==> config.mk <==
export PLATFORM = asap7
export DESIGN_NAME = uart_tx
export DESIGN_NICKNAME = d
export VERILOG_FILES = /design/src/rtl/uart_tx.sv
export SDC_FILE = /design/constraint.sdc
export NUM_CORES = 1
export LEC_CHECK = 0
export BUFFER_PORTS_ARGS = -buffer_cell BUFx4_ASAP7_75t_R
export CAP_MARGIN = 5
export CORE_ASPECT_RATIO = 0.8
export CORE_MARGIN = 1
export CORE_UTILIZATION = 35
export CORNER = WC
export DETAILED_ROUTE_END_ITERATION = 12
export PLACE_DENSITY = 0.5
export REMOVE_ABC_BUFFERS = 1
export SYNTH_ARGS = -nofsm -noshare
export SYNTH_HDL_FRONTEND = slang
export SYNTH_SLANG_ARGS = --single-unit
==> constraint.sdc <==
# times in ps, capacitances in fF
create_clock -name clk -period 550 [get_ports clk]
set_input_delay 27.5 -clock clk [delete_from_list [all_inputs] [get_ports clk]]
set_output_delay 27.5 -clock clk [all_outputs]
set_load 0.5 [all_outputs]
==> src/rtl/uart_tx.sv <==
`default_nettype none
// ============================================================================
// Module      : uart_tx
// Description : 8N1 serial transmitter with a small byte FIFO on the CPU side.
// Revision    : 1.0 - initial release
// ============================================================================
module uart_tx #(
    parameter int CLK_DIV_NUMBER = 10,
    parameter int FIFO_DEPTH     = 4
) (
    input  logic       clk,
    input  logic       rst_n,
    input  logic [7:0] cpu_to_uart_buf,
    input  logic       cpu_write,
    output logic       tx_full,
    output logic       tx_busy,
    output logic       tx_overflow,
    output logic       write_int,
    output logic       uart_out
);

    localparam int                  c_ADDR_W  = $clog2(FIFO_DEPTH);
    localparam logic [7:0]          c_DIV_MAX = 8'(CLK_DIV_NUMBER - 1);
    localparam logic [c_ADDR_W:0]   c_FULL    = (c_ADDR_W + 1)'(FIFO_DEPTH);

    typedef enum logic [1:0] {
        ST_IDLE  = 2'd0,
        ST_START = 2'd1,
        ST_SEND  = 2'd2,
        ST_STOP  = 2'd3
    } state_t;

    state_t              r_state;
    state_t              w_state_nx;
    logic [7:0]          r_div;
    logic [7:0]          w_div_nx;
    logic [2:0]          r_bitcnt;
    logic [2:0]          w_bitcnt_nx;
    logic [7:0]          r_shift;
    logic [7:0]          w_shift_nx;
    logic                r_uart_out;
    logic                w_uart_nx;
    logic                r_write_int;
    logic                w_write_int_nx;
    logic                r_overflow;

    logic [7:0]          r_mem [FIFO_DEPTH];
    logic [c_ADDR_W-1:0] r_wptr;
    logic [c_ADDR_W-1:0] r_rptr;
    logic [c_ADDR_W:0]   r_count;

    logic                w_push;
    logic                w_pop;
    logic                w_empty;
    logic                w_div_wrap;
    logic [7:0]          w_head;

    // Full is judged on the registered count, so a pop on the same edge
    // never lets a push through.
    assign tx_full     = (r_count == c_FULL);
    assign w_empty     = (r_count == '0);
    assign w_push      = cpu_write && !tx_full;
    assign w_head      = r_mem[r_rptr];
    assign w_div_wrap  = (r_div == c_DIV_MAX);

    assign tx_busy     = (r_state != ST_IDLE) || !w_empty;
    assign tx_overflow = r_overflow;
    assign write_int   = r_write_int;
    assign uart_out    = r_uart_out;

    always_ff @(posedge clk) begin
        if (w_push) begin
            r_mem[r_wptr] <= cpu_to_uart_buf;
        end
    end

    always_ff @(posedge clk) begin
        if (!rst_n) begin
            r_wptr     <= '0;
            r_rptr     <= '0;
            r_count    <= '0;
            r_overflow <= 1'b0;
        end else begin
            if (w_push) begin
                r_wptr <= r_wptr + c_ADDR_W'(1);
            end
            if (w_pop) begin
                r_rptr <= r_rptr + c_ADDR_W'(1);
            end
            case ({w_push, w_pop})
                2'b10:   r_count <= r_count + (c_ADDR_W + 1)'(1);
                2'b01:   r_count <= r_count - (c_ADDR_W + 1)'(1);
                default: r_count <= r_count;
            endcase
            if (cpu_write && tx_full) begin
                r_overflow <= 1'b1;
            end
        end
    end

    always_ff @(posedge clk) begin
        if (!rst_n) begin
            r_state     <= ST_IDLE;
            r_div       <= '0;
            r_bitcnt    <= '0;
            r_shift     <= '0;
            r_uart_out  <= 1'b1;
            r_write_int <= 1'b0;
        end else begin
            r_state     <= w_state_nx;
            r_div       <= w_div_nx;
            r_bitcnt    <= w_bitcnt_nx;
            r_shift     <= w_shift_nx;
            r_uart_out  <= w_uart_nx;
            r_write_int <= w_write_int_nx;
        end
    end

    always_comb begin
        w_state_nx     = r_state;
        w_div_nx       = w_div_wrap ? 8'd0 : r_div + 8'd1;
        w_bitcnt_nx    = r_bitcnt;
        w_shift_nx     = r_shift;
        w_uart_nx      = r_uart_out;
        w_write_int_nx = 1'b0;
        w_pop          = 1'b0;

        case (r_state)
            ST_IDLE: begin
                w_div_nx  = r_div;
                w_uart_nx = 1'b1;
                if (!w_empty) begin
                    w_pop      = 1'b1;
                    w_shift_nx = w_head;
                    w_uart_nx  = 1'b0;
                    w_div_nx   = 8'd0;
                    w_state_nx = ST_START;
                end
            end
            ST_START: begin
                if (w_div_wrap) begin
                    w_uart_nx   = r_shift[0];
                    w_bitcnt_nx = 3'd0;
                    w_state_nx  = ST_SEND;
                end
            end
            ST_SEND: begin
                if (w_div_wrap) begin
                    w_shift_nx = {1'b0, r_shift[7:1]};
                    if (r_bitcnt != 3'd7) begin
                        w_bitcnt_nx = r_bitcnt + 3'd1;
                        w_uart_nx   = r_shift[1];
                    end else begin
                        w_uart_nx  = 1'b1;
                        w_state_nx = ST_STOP;
                    end
                end
            end
            ST_STOP: begin
                if (w_div_wrap) begin
                    w_write_int_nx = 1'b1;
                    // Chain straight into the next frame when data is waiting.
                    if (!w_empty) begin
                        w_pop      = 1'b1;
                        w_shift_nx = w_head;
                        w_uart_nx  = 1'b0;
                        w_state_nx = ST_START;
                    end else begin
                        w_uart_nx  = 1'b1;
                        w_state_nx = ST_IDLE;
                    end
                end
            end
            default: begin
                w_state_nx = ST_IDLE;
            end
        endcase
    end

endmodule
`default_nettype wire
==> results of run 1 <==
## logic make-up after synthesis
kind of cell,Yosys count,synth area share
AO/OA/AOI/OAI,125,0.282
XOR/XNOR,3,0.00984
buffers and inverters,80,0.109
flip-flops,65,0.388
AND/OR/NAND/NOR,113,0.211
## layout by cell type, fill, tap and decap left out, types with 7 or more instances in the layout
cell                  instances
INVx1_ASAP7_75t_R            48
OA211x2_ASAP7_75t_R          40
NAND2x1_ASAP7_75t_R          19
OR4x1_ASAP7_75t_R             7
BUFx4_ASAP7_75t_R            24
NOR2x1_ASAP7_75t_R           38
BUFx2_ASAP7_75t_R            26
OAI21x1_ASAP7_75t_R           9
AND3x1_ASAP7_75t_R           11
DFFHQNx1_ASAP7_75t_R         64
OR3x1_ASAP7_75t_R            17
AO21x1_ASAP7_75t_R           49
AND2x2_ASAP7_75t_R            8
## through the flow
step,util,hold slack (ps)
detailed placement,0.370,82.0
floorplan,-,30.4
finish,0.390,7.73
global placement,0.370,81.9
CTS,0.386,0.900
global route,0.390,0.893
## cell type report
cell class / count / area, um^2
clock inverter: 2 / 0.146
tap: 76 / 2.22
clock buffer: 14 / 1.46
sequential: 65 / 19.0
inverter: 49 / 2.17
multi-input combinational: 241 / 24.6
fill: 695 / 82.4
timing repair buffer: 38 / 3.21
## power breakdown
group | internal (mW) | total, mW | leakage, nW | switching (mW)
Clock | 0.0367 | 0.0756 | 25.9 | 0.0389
Sequential | 0.168 | 0.198 | 186 | 0.0307
Combinational | 0.0941 | 0.170 | 400 | 0.0756
## per-layer routing
metal | part of all wire | wire length (um)
M6 | 0 | 0
M3 | 0.44 | 383
M7 | 0 | 0
M5 | 0.023 | 20
M4 | 0.051 | 44
M2 | 0.48 | 420
## flip-flops by register name, summed over array words and instances (netlist names), named ones only
register     flops
r_bitcnt         3
r_count          3
r_div            8
r_mem           32
r_rptr           2
r_shift          8
r_state          2
r_wptr           2
tx_overflow      1
uart_out         1
write_int        1
## worst max-delay path, cell delays in order, from the launching register on
cell	delay, ps
DFFHQNx1_ASAP7_75t_R	135
AND2x2_ASAP7_75t_R	79
AND2x2_ASAP7_75t_R	56
INVx3_ASAP7_75t_R	22
BUFx4_ASAP7_75t_R	42
## worst min path at each step
stage	slack (ps)	to	from
after floorplan	30	flip-flop	rst_n
after global placement	82	r_mem[2][1]	cpu_to_uart_buf[1]
after detailed placement	82	r_mem[2][6]	cpu_to_uart_buf[6]
after CTS	0.9	r_mem[2][1]	cpu_to_uart_buf[1]
after global routing	0.9	r_mem[2][6]	cpu_to_uart_buf[6]
final	8	r_mem[2][6]	cpu_to_uart_buf[6]
## repair_timing
item                                    4_1_cts  5_1_grt
endpoints found under the hold margin        32       22
endpoints found under the setup margin        0        0
hold buffers                                  8        7
==> results.md, run 1 <==
- The share of final-layout standard cells stronger than drive strength 1 is 0.315.
- Counting instances, the worst hold path has a depth of 3.
- The count of endpoints failing setup in the final report is 0.
- The signed area change from the synthesized netlist to the final layout is 7.91%.
- The last weighted congestion value of the routability-driven placer is 0.550.
- After detailed placement, the total cell area comes to 50.0 um^2.
- The number of failing hold endpoints at the final stage is 0.
- After synthesis, the most frequently instantiated cells are 65 x DFFHQNx1_ASAP7_75t_R, 49 x AO21x1_ASAP7_75t_R, 48 x INVx1_ASAP7_75t_R.
- Among all flip-flop cells after synthesis, the most frequent one is DFFHQNx1_ASAP7_75t_R.
- Dividing the detail-routed wire length by the instance count gives 1.79 um.
- The repair_antennas step left the layout with diodes totalling 0.
- The number of placed instances, taps included, is 454.
- The worst path in the final design needs a cycle of 454 ps, including I/O delays and setup.
- After routing, the total negative slack on setup checks comes to 0 ps.
- The total leakage power is 612 nW.
- The total power density per cell area is 8420 nW/um^2.
- The sequential fraction of the synthesis area is 0.388.
- In this run the critical register-to-register path is launched from r_count[0].
- The cell taking the most area after synthesis is DFFHQNx1_ASAP7_75t_R.
- The die covers 191 um^2.
- The via count of the first global-routing pass was 2888.
- Port buffering added 15 buffers.
- The number of vias per cell is 6.79.
- The routing usage on M2 is 0.144.
- The post-placement setup slack is 98.6 ps.
- STA classifies the critical path endpoint as a primary output.
- The worst setup path is launched from a flip-flop.
- Of all flip-flops after synthesis, the portion carrying an async set or reset was 0.
- The post-detailed-routing wire length is 869 um.
- Overall power consumption after layout is estimated at 0.444 mW.
- For this run, global-route usage on M4 was measured as 0.0249.
- Buffers inserted during clock tree synthesis total 9.
- Once routing completed, OpenROAD measured the worst setup slack at 95.7 ps.
- The M3 routing resource usage after global routing is 0.0952.
- The I/O pin count is 16.
- The longest clock path from root to sink contains 2 buffers.
- The internal reg-to-reg setup slack is 101 ps.
- The vias after detailed routing is 3291.
- In this run the critical register-to-register path is captured at r_shift[5].
- The CTS H-tree depth is 3.
- The clock network latency to the later pin of the worst-skew pair is 91 ps.
- In this run the worst path has a maximum fanout of 11.
- For this run, the number of Yosys warnings is 1.
- The synthesized instance count is 386.
- The worst setup path startpoint is r_state[0].
- In this run the post-CTS setup repair buffer count came out at 0.
- The final net count is 415.
- The initial cell density of the core is 0.362.
- Measured against its own limit, the worst slew margin works out to 0.325.
- At the pin with the least slew margin, the transition time is 216 ps.
- The start-to-end type of the worst setup path is reg2out.
- The layer with the highest usage is M2.
- The count of nets left with antenna violations after detail routing is 0.
- The number of DRC violations after detailed routing is 0.
- For the worst flop-to-flop path, the logic depth is 5.
- The die is 15.2 um wide.
- The starting DRC count in detailed routing is 89.
- The capture point of the worst path is tx_busy.
- The maximum number of pins on one net before global-route repair is 35.
- The largest voltage drop on the vdd net is 2.05 mV.
- The final number of max-transition violations is 0.
- Global routing finished with a remaining overflow of 0.
- CTS placed an instance of BUFx4_ASAP7_75t_R at the clock tree root.
- The worst min-delay path category is in2reg.
- The summed instance area of the synthesized netlist is 48.9 um^2.
- The number of sinks on the clock net is 65.
- The data arrival time of the critical path is 427 ps.
- The area of all placed cells without fillers is 52.7 um^2.
- The run finished with clean final reports.
- For this run, the total global-route usage over all layers was measured as 0.0569.
- The floorplan core area is 135 um^2.
- TritonCTS built the clock tree.
- The required time of the critical path is 523 ps.
- Setup repair after global routing left no endpoint under its margin.
- The placed wire-length estimate after detailed placement is 587 um.
- Dividing the final minimum period by the clock period gives 0.826.
- The number of standard-cell rows in the floorplan is 38.
- The highest achievable clock rate is 2.20 GHz.
- The clock slew at the register clock pins of the worst setup and hold paths is 33 ps.
- Among all cell types in the netlist, the one instantiated most often is DFFHQNx1_ASAP7_75t_R.
- For this run, the detailed router's first-pass iteration total came to 4.
- The flop and latch count out of synthesis is 65.
- The number of distinct library cells after synthesis is 31.
- Yosys attributes the largest share of cell area to DFFHQNx1_ASAP7_75t_R 39%, OA211x2_ASAP7_75t_R 9.5%, AO21x1_ASAP7_75t_R 8.8%, NOR2x1_ASAP7_75t_R 6.8%, INVx1_ASAP7_75t_R 4.3%.
- Post-CTS repair changed the size of 0 cells.
- The die is 12.6 um tall.
- In this run the mean area of a mapped cell was 0.127 um^2.
- The share of synthesized area in the top cell type comes to 0.388.
- The post-layout instance count excluding filler cells is 485.
- The first-pass GRT wire length is 1380 um.
- The tool flagged a number of max-cap violations equal to 0.
- The worst setup skew after layout is 6.36 ps.
Note: power is estimated with default switching activity, not from simulation.
==> run 2, diff against run 1 <==
ABC_AREA = 1   (was unset)
PLACE_DENSITY = 0.51   (was 0.5)
clock period = 440 ps   (was 550 ps; I/O delays follow)
==> run 2 against run 1 <==
Design area grew 1.7%. Setup slack lost 68 ps. Count of clock-buffer cells in the layout unchanged. Register-to-register slack worse by 74 ps. Critical path depth increased by 4. Flip-flop and latch count unchanged. Clock skew fell by 0.69 ps. Sequential share of layout area decreased by 0.63 points. Combinational power up 91%. Total power is 62% higher. Critical path type is now reg2reg. Largest power group is now combinational logic.
==> results.md, run 2 <==
- The flow ran to the end, and the final reports show no timing, DRC or antenna violations.
- The height of the die is 12.3 um.
- At the worst endpoint, the arrival time is 485 ps.
- The slew at the pin closest to its max-slew limit is 172 ps.
- The critical path runs through a total of 8 cells.
- The largest registers in the layout are r_mem: 32 flops, r_div: 8 flops, r_shift: 8 flops.
- Ranked by flip-flop count, first place goes to r_mem.
- The number of max-cap violations is 0.
- The share of Yosys cell area claimed by the top area cell type is 0.408.
- The sequential fraction of the synthesis area is 0.408.
- For this block, the via count after detailed routing is 3092.
- The average routed wire per standard cell is 1.57 um.
- Counting every instance in the synthesized netlist gives 366.
- Entering global routing, the biggest net connects 18 pins.
- For this run, the slowest stage of the critical path takes 113 ps.
- The wire length on M3 is 347 um.
- Clock tree synthesis selected as its root buffer the cell BUFx4_ASAP7_75t_R.
- The first-pass GRT wire length is 1310 um.
- The endpoint class of the critical path is a flip-flop.
- The most common library cell in the layout ignoring fill and taps is DFFHQNx1_ASAP7_75t_R.
- The final antenna diode count is 0.
- The first-pass iteration count of the detailed router is 2.
- For this run, the number of Yosys warnings is 1.
- The critical path in this run is classified as reg2reg.
- The proportion of power drawn by combinational gates is 0.453.
- The clock slew at the register clock pins of the worst setup and hold paths is 33 ps.
- Synthesis instantiated 32 different standard cells from the library.
- The placed wire-length estimate after detailed placement is 540 um.
- Across the VDD grid, the largest voltage drop is 2.68 mV.
- The per-instance average area after synthesis is 0.127 um^2.
- The starting DRC count in detailed routing is 43.
- For this design, the sink count on the clock tree is 65.
- The worst hold path begins at rst_n.
- The last weighted congestion value of the routability-driven placer is 0.536.
- Of the total power, registers draw 0.377.
- The minimum clock period after layout is 413 ps.
- The min-delay analysis places its worst path in the category in2reg.
- The number of failing hold endpoints at the final stage is 0.
- The relative max-transition margin is 0.461.
- For this run, the post-layout net count is 427.
- Setup violations remaining at the end of the flow were counted as 0.
- Summed over all cells, the static leakage comes to 615 nW.
- The detailed router put a total of 371 um of wire on M2.
- The most used flip-flop cell after synthesis is DFFHQNx1_ASAP7_75t_R.
- The combined area of the multi-input logic cells is 24.2 um^2.
- The top cell types in the final layout, fill and taps aside, are 65 x DFFHQNx1_ASAP7_75t_R, 61 x AO21x1_ASAP7_75t_R, 49 x NAND2x1_ASAP7_75t_R.
- For this run, design rule violations remaining after detail routing come to 0.
- The setup check on the worst reg-to-reg path leaves a slack of 27 ps.
- During placement, the flow inserted port buffers numbering 15.
- The via count of the first global-routing pass was 2884.
- The largest total area in the synthesized netlist belongs to DFFHQNx1_ASAP7_75t_R.
- The count of nets left with antenna violations after detail routing is 0.
- Along the worst hold path, the cell count comes to 3.
- At the worst endpoint, the required time is 512 ps.
- In the final layout, the share of cells above drive strength 1 is 0.306.
- The worst register-to-register path ends at r_shift[3].
- The number of standard-cell rows in the floorplan is 37.
- The design internal power is 0.467 mW.
- The I/O pin count is 16.
- The critical-path maximum fanout is 14.
- The floorplan core area is 128 um^2.
- The overall track demand over capacity in global routing is 0.0562.
- Derived from the worst setup path, the maximum achievable clock frequency is 2.42 GHz.
- The worst register-to-register path begins at r_state[0].
- The post-route setup TNS is 0 ps.
- The cell family with the largest share of critical-path delay is flip-flops.
- Relative to the synthesized area, the layout overhead comes to 15.4%.
- Hold is met by 17.7 ps.
- Summing every instance area after synthesis gives 46.5 um^2.
- The share of total power dissipated in the clock network is 0.170.
- The initial cell density of the core is 0.362.
- The number of buffers and inverters on the critical path is 2.
- The async set-reset flop share out of synthesis is 0.
- Registers take 19.0 um^2.
- The most frequently used cell type in the post-synthesis netlist is DFFHQNx1_ASAP7_75t_R.
- The clock tree synthesis step divided the H-tree into 3 levels.
- The clock arrives with 5.67 ps of skew.
- At the later pin of the worst-skew pair, clock insertion delay measures 92 ps.
- In this run the power spent charging and discharging nets is 0.251 mW.
- The commonest cells after synthesis are 65 x DFFHQNx1_ASAP7_75t_R, 61 x AO21x1_ASAP7_75t_R, 49 x NAND2x1_ASAP7_75t_R.
- For this run, the number of standard cells in the final layout without fillers is 495.
- No sink is reached through more buffers than the 2 on the longest clock path.
- The die covers 183 um^2.
- TritonCTS built the clock tree.
- The number of vias per cell is 6.25.
- The number of flip-flops in the largest register is 32.
- Yosys attributes the largest share of cell area to DFFHQNx1_ASAP7_75t_R 41%, AO21x1_ASAP7_75t_R 11%, NAND2x1_ASAP7_75t_R 9.2%, NOR2x1_ASAP7_75t_R 7.5%, OA21x2_ASAP7_75t_R 7.2%.
- The fill cell instance count of the final layout is 656.
- In this run the post-CTS setup repair buffer count came out at 0.
- The number of clock buffers added by TritonCTS is 9.
- The die is 14.9 um wide.
- The post-detailed-routing wire length is 779 um.
- In this run the power density over the cells is 13400 nW/um^2.
- The final number of max-transition violations was 0.
- The total grt overflow is 0.
- Once layout is complete, the utilization of the core stands at 0.418.
- Detailed routing placed a total of 41 um of wire on M4.
- Setup repair after global routing left no endpoint under its margin.
- The worst setup path is launched from a flip-flop.
- The dominant cell type by count on the critical path is NAND2x2_ASAP7_75t_R.
- For hold timing, the worst endpoint is write_int.
- The number of placed instances, taps included, is 454.
- For this design, the slowest cell found on the critical path is DFFHQNx1_ASAP7_75t_R.
- The post-cts repair resize count is 0.
- The ratio of final minimum period to clock period is 0.938.
- The fraction of power spent switching nets is 0.349.
- The flop and latch count out of synthesis is 65.
- Counting cells, the worst reg-to-reg path comes to 8.
- Traced cell by cell, the critical path runs through XNOR2x1, NAND2x1, INVx1, NAND2x2, NAND2x2, INVx4, AOI21x1, OA21x2.
## run 2: changes by cell type in the layout (fill, tap and decap cells not counted), moves of 4 or more
| cell | change |
|---|---|
| AO21x1_ASAP7_75t_R | +12 |
| AOI21x1_ASAP7_75t_R | +11 |
| AOI221x1_ASAP7_75t_R | -4 |
| BUFx2_ASAP7_75t_R | +14 |
| INVx1_ASAP7_75t_R | -19 |
| NAND2x1_ASAP7_75t_R | +30 |
| OA211x2_ASAP7_75t_R | -39 |
| OA21x2_ASAP7_75t_R | +27 |
| OR3x1_ASAP7_75t_R | -11 |
| OR4x1_ASAP7_75t_R | -5 |
## run 2: layout make-up
type / instances / share of cell area
repair buffers: 56 / 0.0848
flip-flops and latches: 65 / 0.353
clock inverters: 2 / 0.00272
clock buffers: 14 / 0.0381
multi-input cells: 250 / 0.451
well taps: 74 / 0.0402
inverters: 34 / 0.0302
## run 2: logic make-up (layout without fill, tap and decap cells)
kind of cell / after synthesis / count (layout) / share of synthesized area
compound gates: 124 / 124 / 0.263
xor+xnor: 2 / 2 / 0.00721
buf+inv: 51 / 106 / 0.0721
flops: 65 / 65 / 0.408
simple gates: 124 / 124 / 0.250
## run 2: worst max path at each step
stage | from | endpoint | slack, ps
final | r_state[0] | r_shift[3] | 27
after floorplan | r_state[1] | r_bitcnt[2] | -10
after detailed placement | r_div[0] | r_shift[2] | 32
after global routing | r_state[0] | r_shift[3] | 10
after CTS | r_state[0] | r_shift[3] | 29
after global placement | r_state[0] | r_shift[3] | 37
## run 2: routing by layer
layer	track usage	vias up	part of all wire
M7	0	-	0
M2	0.132	1686	0.48
M1	-	1302	-
M6	0	0	0
M3	0.102	85	0.45
M4	0.0262	19	0.053
M5	0.0153	0	0.024
## run 2: worst register-to-register path, stage delays in order, from the launching register on
cell and delay [ps]:
DFFHQNx1_ASAP7_75t_R 113, XNOR2x1_ASAP7_75t_R 59, NAND2x1_ASAP7_75t_R 29, INVx1_ASAP7_75t_R 36, NAND2x2_ASAP7_75t_R 32, NAND2x2_ASAP7_75t_R 32, INVx4_ASAP7_75t_R 29, AOI21x1_ASAP7_75t_R 26
OA21x2_ASAP7_75t_R 38
## run 2: per-stage QoR
stage               power (mW)  worst slack (ps)  instance area, um^2
floorplan                0.549             -10.0                 44.7
global placement         0.601              37.2                 49.6
detailed placement       0.601              31.7                 49.6
CTS                      0.723              29.2                 53.3
global route             0.750              10.4                 53.6
finish                   0.718              27.4                 53.6
## run 2: what timing repair did
| item | CTS | global route |
|---|---|---|
| hold buffers | 20 | 5 |
| endpoints found under the hold margin | 45 | 15 |
| endpoints found under the setup margin | 0 | 0 |
## run 2: power by group through the flow
stage	registers, mW	logic, mW	clock network, mW
floorplan	0.280	0.269	0
global placement	0.277	0.324	0
detailed placement	0.277	0.324	0
CTS	0.271	0.328	0.124
global route	0.275	0.346	0.129
finish	0.271	0.325	0.122
==> run 3, diff against run 2 <==
ABC_AREA = unset   (was 1)
PLACE_DENSITY = 0.5   (was 0.51)
==> run 3 against run 2 <==
Count of clock-buffer cells in the layout stayed put. Clock power shrank 6%. Clock skew increased by 3.0 ps. Register-to-register slack gained 6 ps. Die area up 4.4%. Critical path type is now reg2out. Critical endpoint is now tx_busy.
==> results.md, run 3 (synthesized netlist as in run 1, its figures left out) <==
- The worst min-delay path category is in2reg.
- For this design the static power due to leakage is 647 nW.
- The start-to-end type of the worst setup path is reg2out.
- The fill cell instance count of the final layout is 687.
- The via count of the first global-routing pass is 3064.
- The clock slew at the register clock pins of the worst setup and hold paths is 33 ps.
- The largest voltage drop on the vdd net is 2.63 mV.
- The last weighted congestion value of the routability-driven placer is 0.542.
- No sink is reached through more buffers than the 2 on the longest clock path.
- The clock arrives with 8.64 ps of skew.
- The routing usage on M2 is 0.141.
- The M3 routing resource usage after global routing is 0.0995.
- The most common library cell in the layout ignoring fill and taps is DFFHQNx1_ASAP7_75t_R.
- In this run the worst path has a maximum fanout of 11.
- The register with the most flip-flops in the final layout is r_mem.
- The top cell types in the final layout, fill and taps aside, are 64 x DFFHQNx1_ASAP7_75t_R, 49 x AO21x1_ASAP7_75t_R, 48 x INVx1_ASAP7_75t_R.
- The required time of the critical path is 418 ps.
- The initial utilization of the core area, before any placement, comes to 0.362.
- The endpoint class of the critical path is a primary output.
- The clock network latency to the later pin of the worst-skew pair is 94 ps.
- In the final layout, the share of cells above drive strength 1 is 0.340.
- The clock tree synthesis step divided the H-tree into 3 levels.
- Setup repair after global routing left no endpoint under its margin.
- Entering global routing, the biggest net connects 35 pins.
- The first-pass GRT wire length is 1420 um.
- The number of failing hold endpoints at the final stage is 0.
- For the finished layout, the period the worst path requires is 418 ps.
- The TritonCTS clock tree is done.
- The relative max-transition margin is 0.642.
- The signed area change from the synthesized netlist to the final layout is 11.2%.
- For this run, global-route usage on M4 was measured as 0.0239.
- Setup violations remaining at the end of the flow were counted as 0.
- The highest achievable clock rate is 2.39 GHz.
- The total instance count after detailed placement is 465.
- The post-route setup TNS is 0 ps.
- For this design the ratio of total power to cell area is 10700 nW/um^2.
- The final number of max-transition violations was 0.
- The largest registers in the layout are r_mem: 32 flops, r_div: 8 flops, r_shift: 8 flops.
- The layer with the highest usage is M2.
- Buffers inserted during clock tree synthesis total 9.
- The starting DRC count in detailed routing is 92.
- The root buffer cell chosen for the clock tree is BUFx4_ASAP7_75t_R.
- The area enclosed by the die boundary is 191 um^2.
- The number of flip-flops in the largest register is 32.
- The slew at the pin closest to its max-slew limit is 115 ps.
- The tree built by TritonCTS fans out to 65 sinks.
- The post-cts repair resize count is 0.
- The tightest hold margin is 3.29 ps.
- The run finished with clean final reports.
- Pin placement for this block handled 16 I/O pins.
- In the global route stage, overall resource usage came out at 0.0579.
- The count of nets left with antenna violations after detail routing is 0.
- The height of the die is 12.6 um.
- The net count of the finished layout is 430.
- At the worst endpoint, the arrival time is 396 ps.
- The ratio of final minimum period to clock period is 0.949.
- Max-cap violations in this run came to 0.
- Once detailed placement completed, the half-perimeter wirelength came to 593 um.
- Once layout is complete, the cells apart from fillers number 500.
- The die is 15.2 um wide.
- Summed over all layers, the routed wires come to 862 um.
- The first TritonRoute pass finished after 4 iterations.
- The routed layout has 3250 vias.
- The number of standard-cell rows in the floorplan is 38.
- After detailed routing, the number of remaining DRC violations is 0.
- The startpoint type of the worst setup path is a flip-flop.
- The region available for standard cell placement spans 135 um^2.
- Using the TritonRoute via totals, the vias-per-cell ratio works out to 6.50.
- The final antenna diode count is 0.
- The total grt overflow is 0.
- The number of buffers added on ports is 15.
- Dividing the detail-routed wire length by the instance count gives 1.72 um.
## run 3: cell types whose count changed in the layout (fill, tap and decap cells not counted), moves of 12 or more
cell / previous run / this run
OA211x2_ASAP7_75t_R: 1 / 40
OA21x2_ASAP7_75t_R: 33 / 6
INVx1_ASAP7_75t_R: 29 / 48
NAND2x1_ASAP7_75t_R: 49 / 19
AO21x1_ASAP7_75t_R: 61 / 49
## run 3: worst max-delay path, stage by stage (launching register included)
cell and delay (ps):
DFFHQNx1_ASAP7_75t_R 113, AND2x2_ASAP7_75t_R 71, AND2x2_ASAP7_75t_R 54, INVx3_ASAP7_75t_R 22, BUFx4_ASAP7_75t_R 42
## run 3: layout make-up
class	instances	area [um^2]	share of cell area
tap	76	2.22	0.0408
timing repair buffer	53	4.40	0.0810
clock inverter	2	0.175	0.00322
clock buffer	14	1.87	0.0343
sequential	65	19.0	0.349
multi-input combinational	241	24.6	0.452
inverter	49	2.17	0.0400
## run 3: repair_timing
item	in CTS	in global routing
setup endpoints to repair	0	1
setup buffers	0	2
hold endpoints to repair	33	0
hold buffers	17	0
## run 3: final timing paths
check | slack, ps | to | start | cells after the start
worst max-delay path | 22 | tx_busy | r_state[0] | 4
worst min-delay path | 3 | r_count[2] | rst_n | 3
worst max register to register | 33 | r_count[1] | r_state[1] | 7
worst min register to register | 85 | r_bitcnt[2] | r_bitcnt[2] | 1
## run 3: per-stage QoR
step | cell area, um^2 | power, mW | setup slack, ps | utilization
after global placement | 50.9 | 0.471 | 49.2 | 0.377
after global routing | 54.4 | 0.606 | 9.01 | 0.402
final | 54.4 | 0.583 | 22.3 | 0.402
after floorplan | 45.7 | 0.431 | -13.3 | -
after detailed placement | 50.9 | 0.471 | 44.8 | 0.377
after CTS | 54.2 | 0.587 | 9.48 | 0.401
## run 3: power breakdown
part	switching, mW	total [mW]	internal [mW]
Sequential	0.0276	0.237	0.209
Combinational	0.107	0.230	0.123
Clock	0.0512	0.115	0.0640
## run 3: per-layer routing
layer / up-vias / wire length (um)
M1: 1385 / -
M2: 1738 / 404
M3: 109 / 379
M4: 18 / 52
M5: 0 / 26
M6: 0 / 0
M7: - / 0
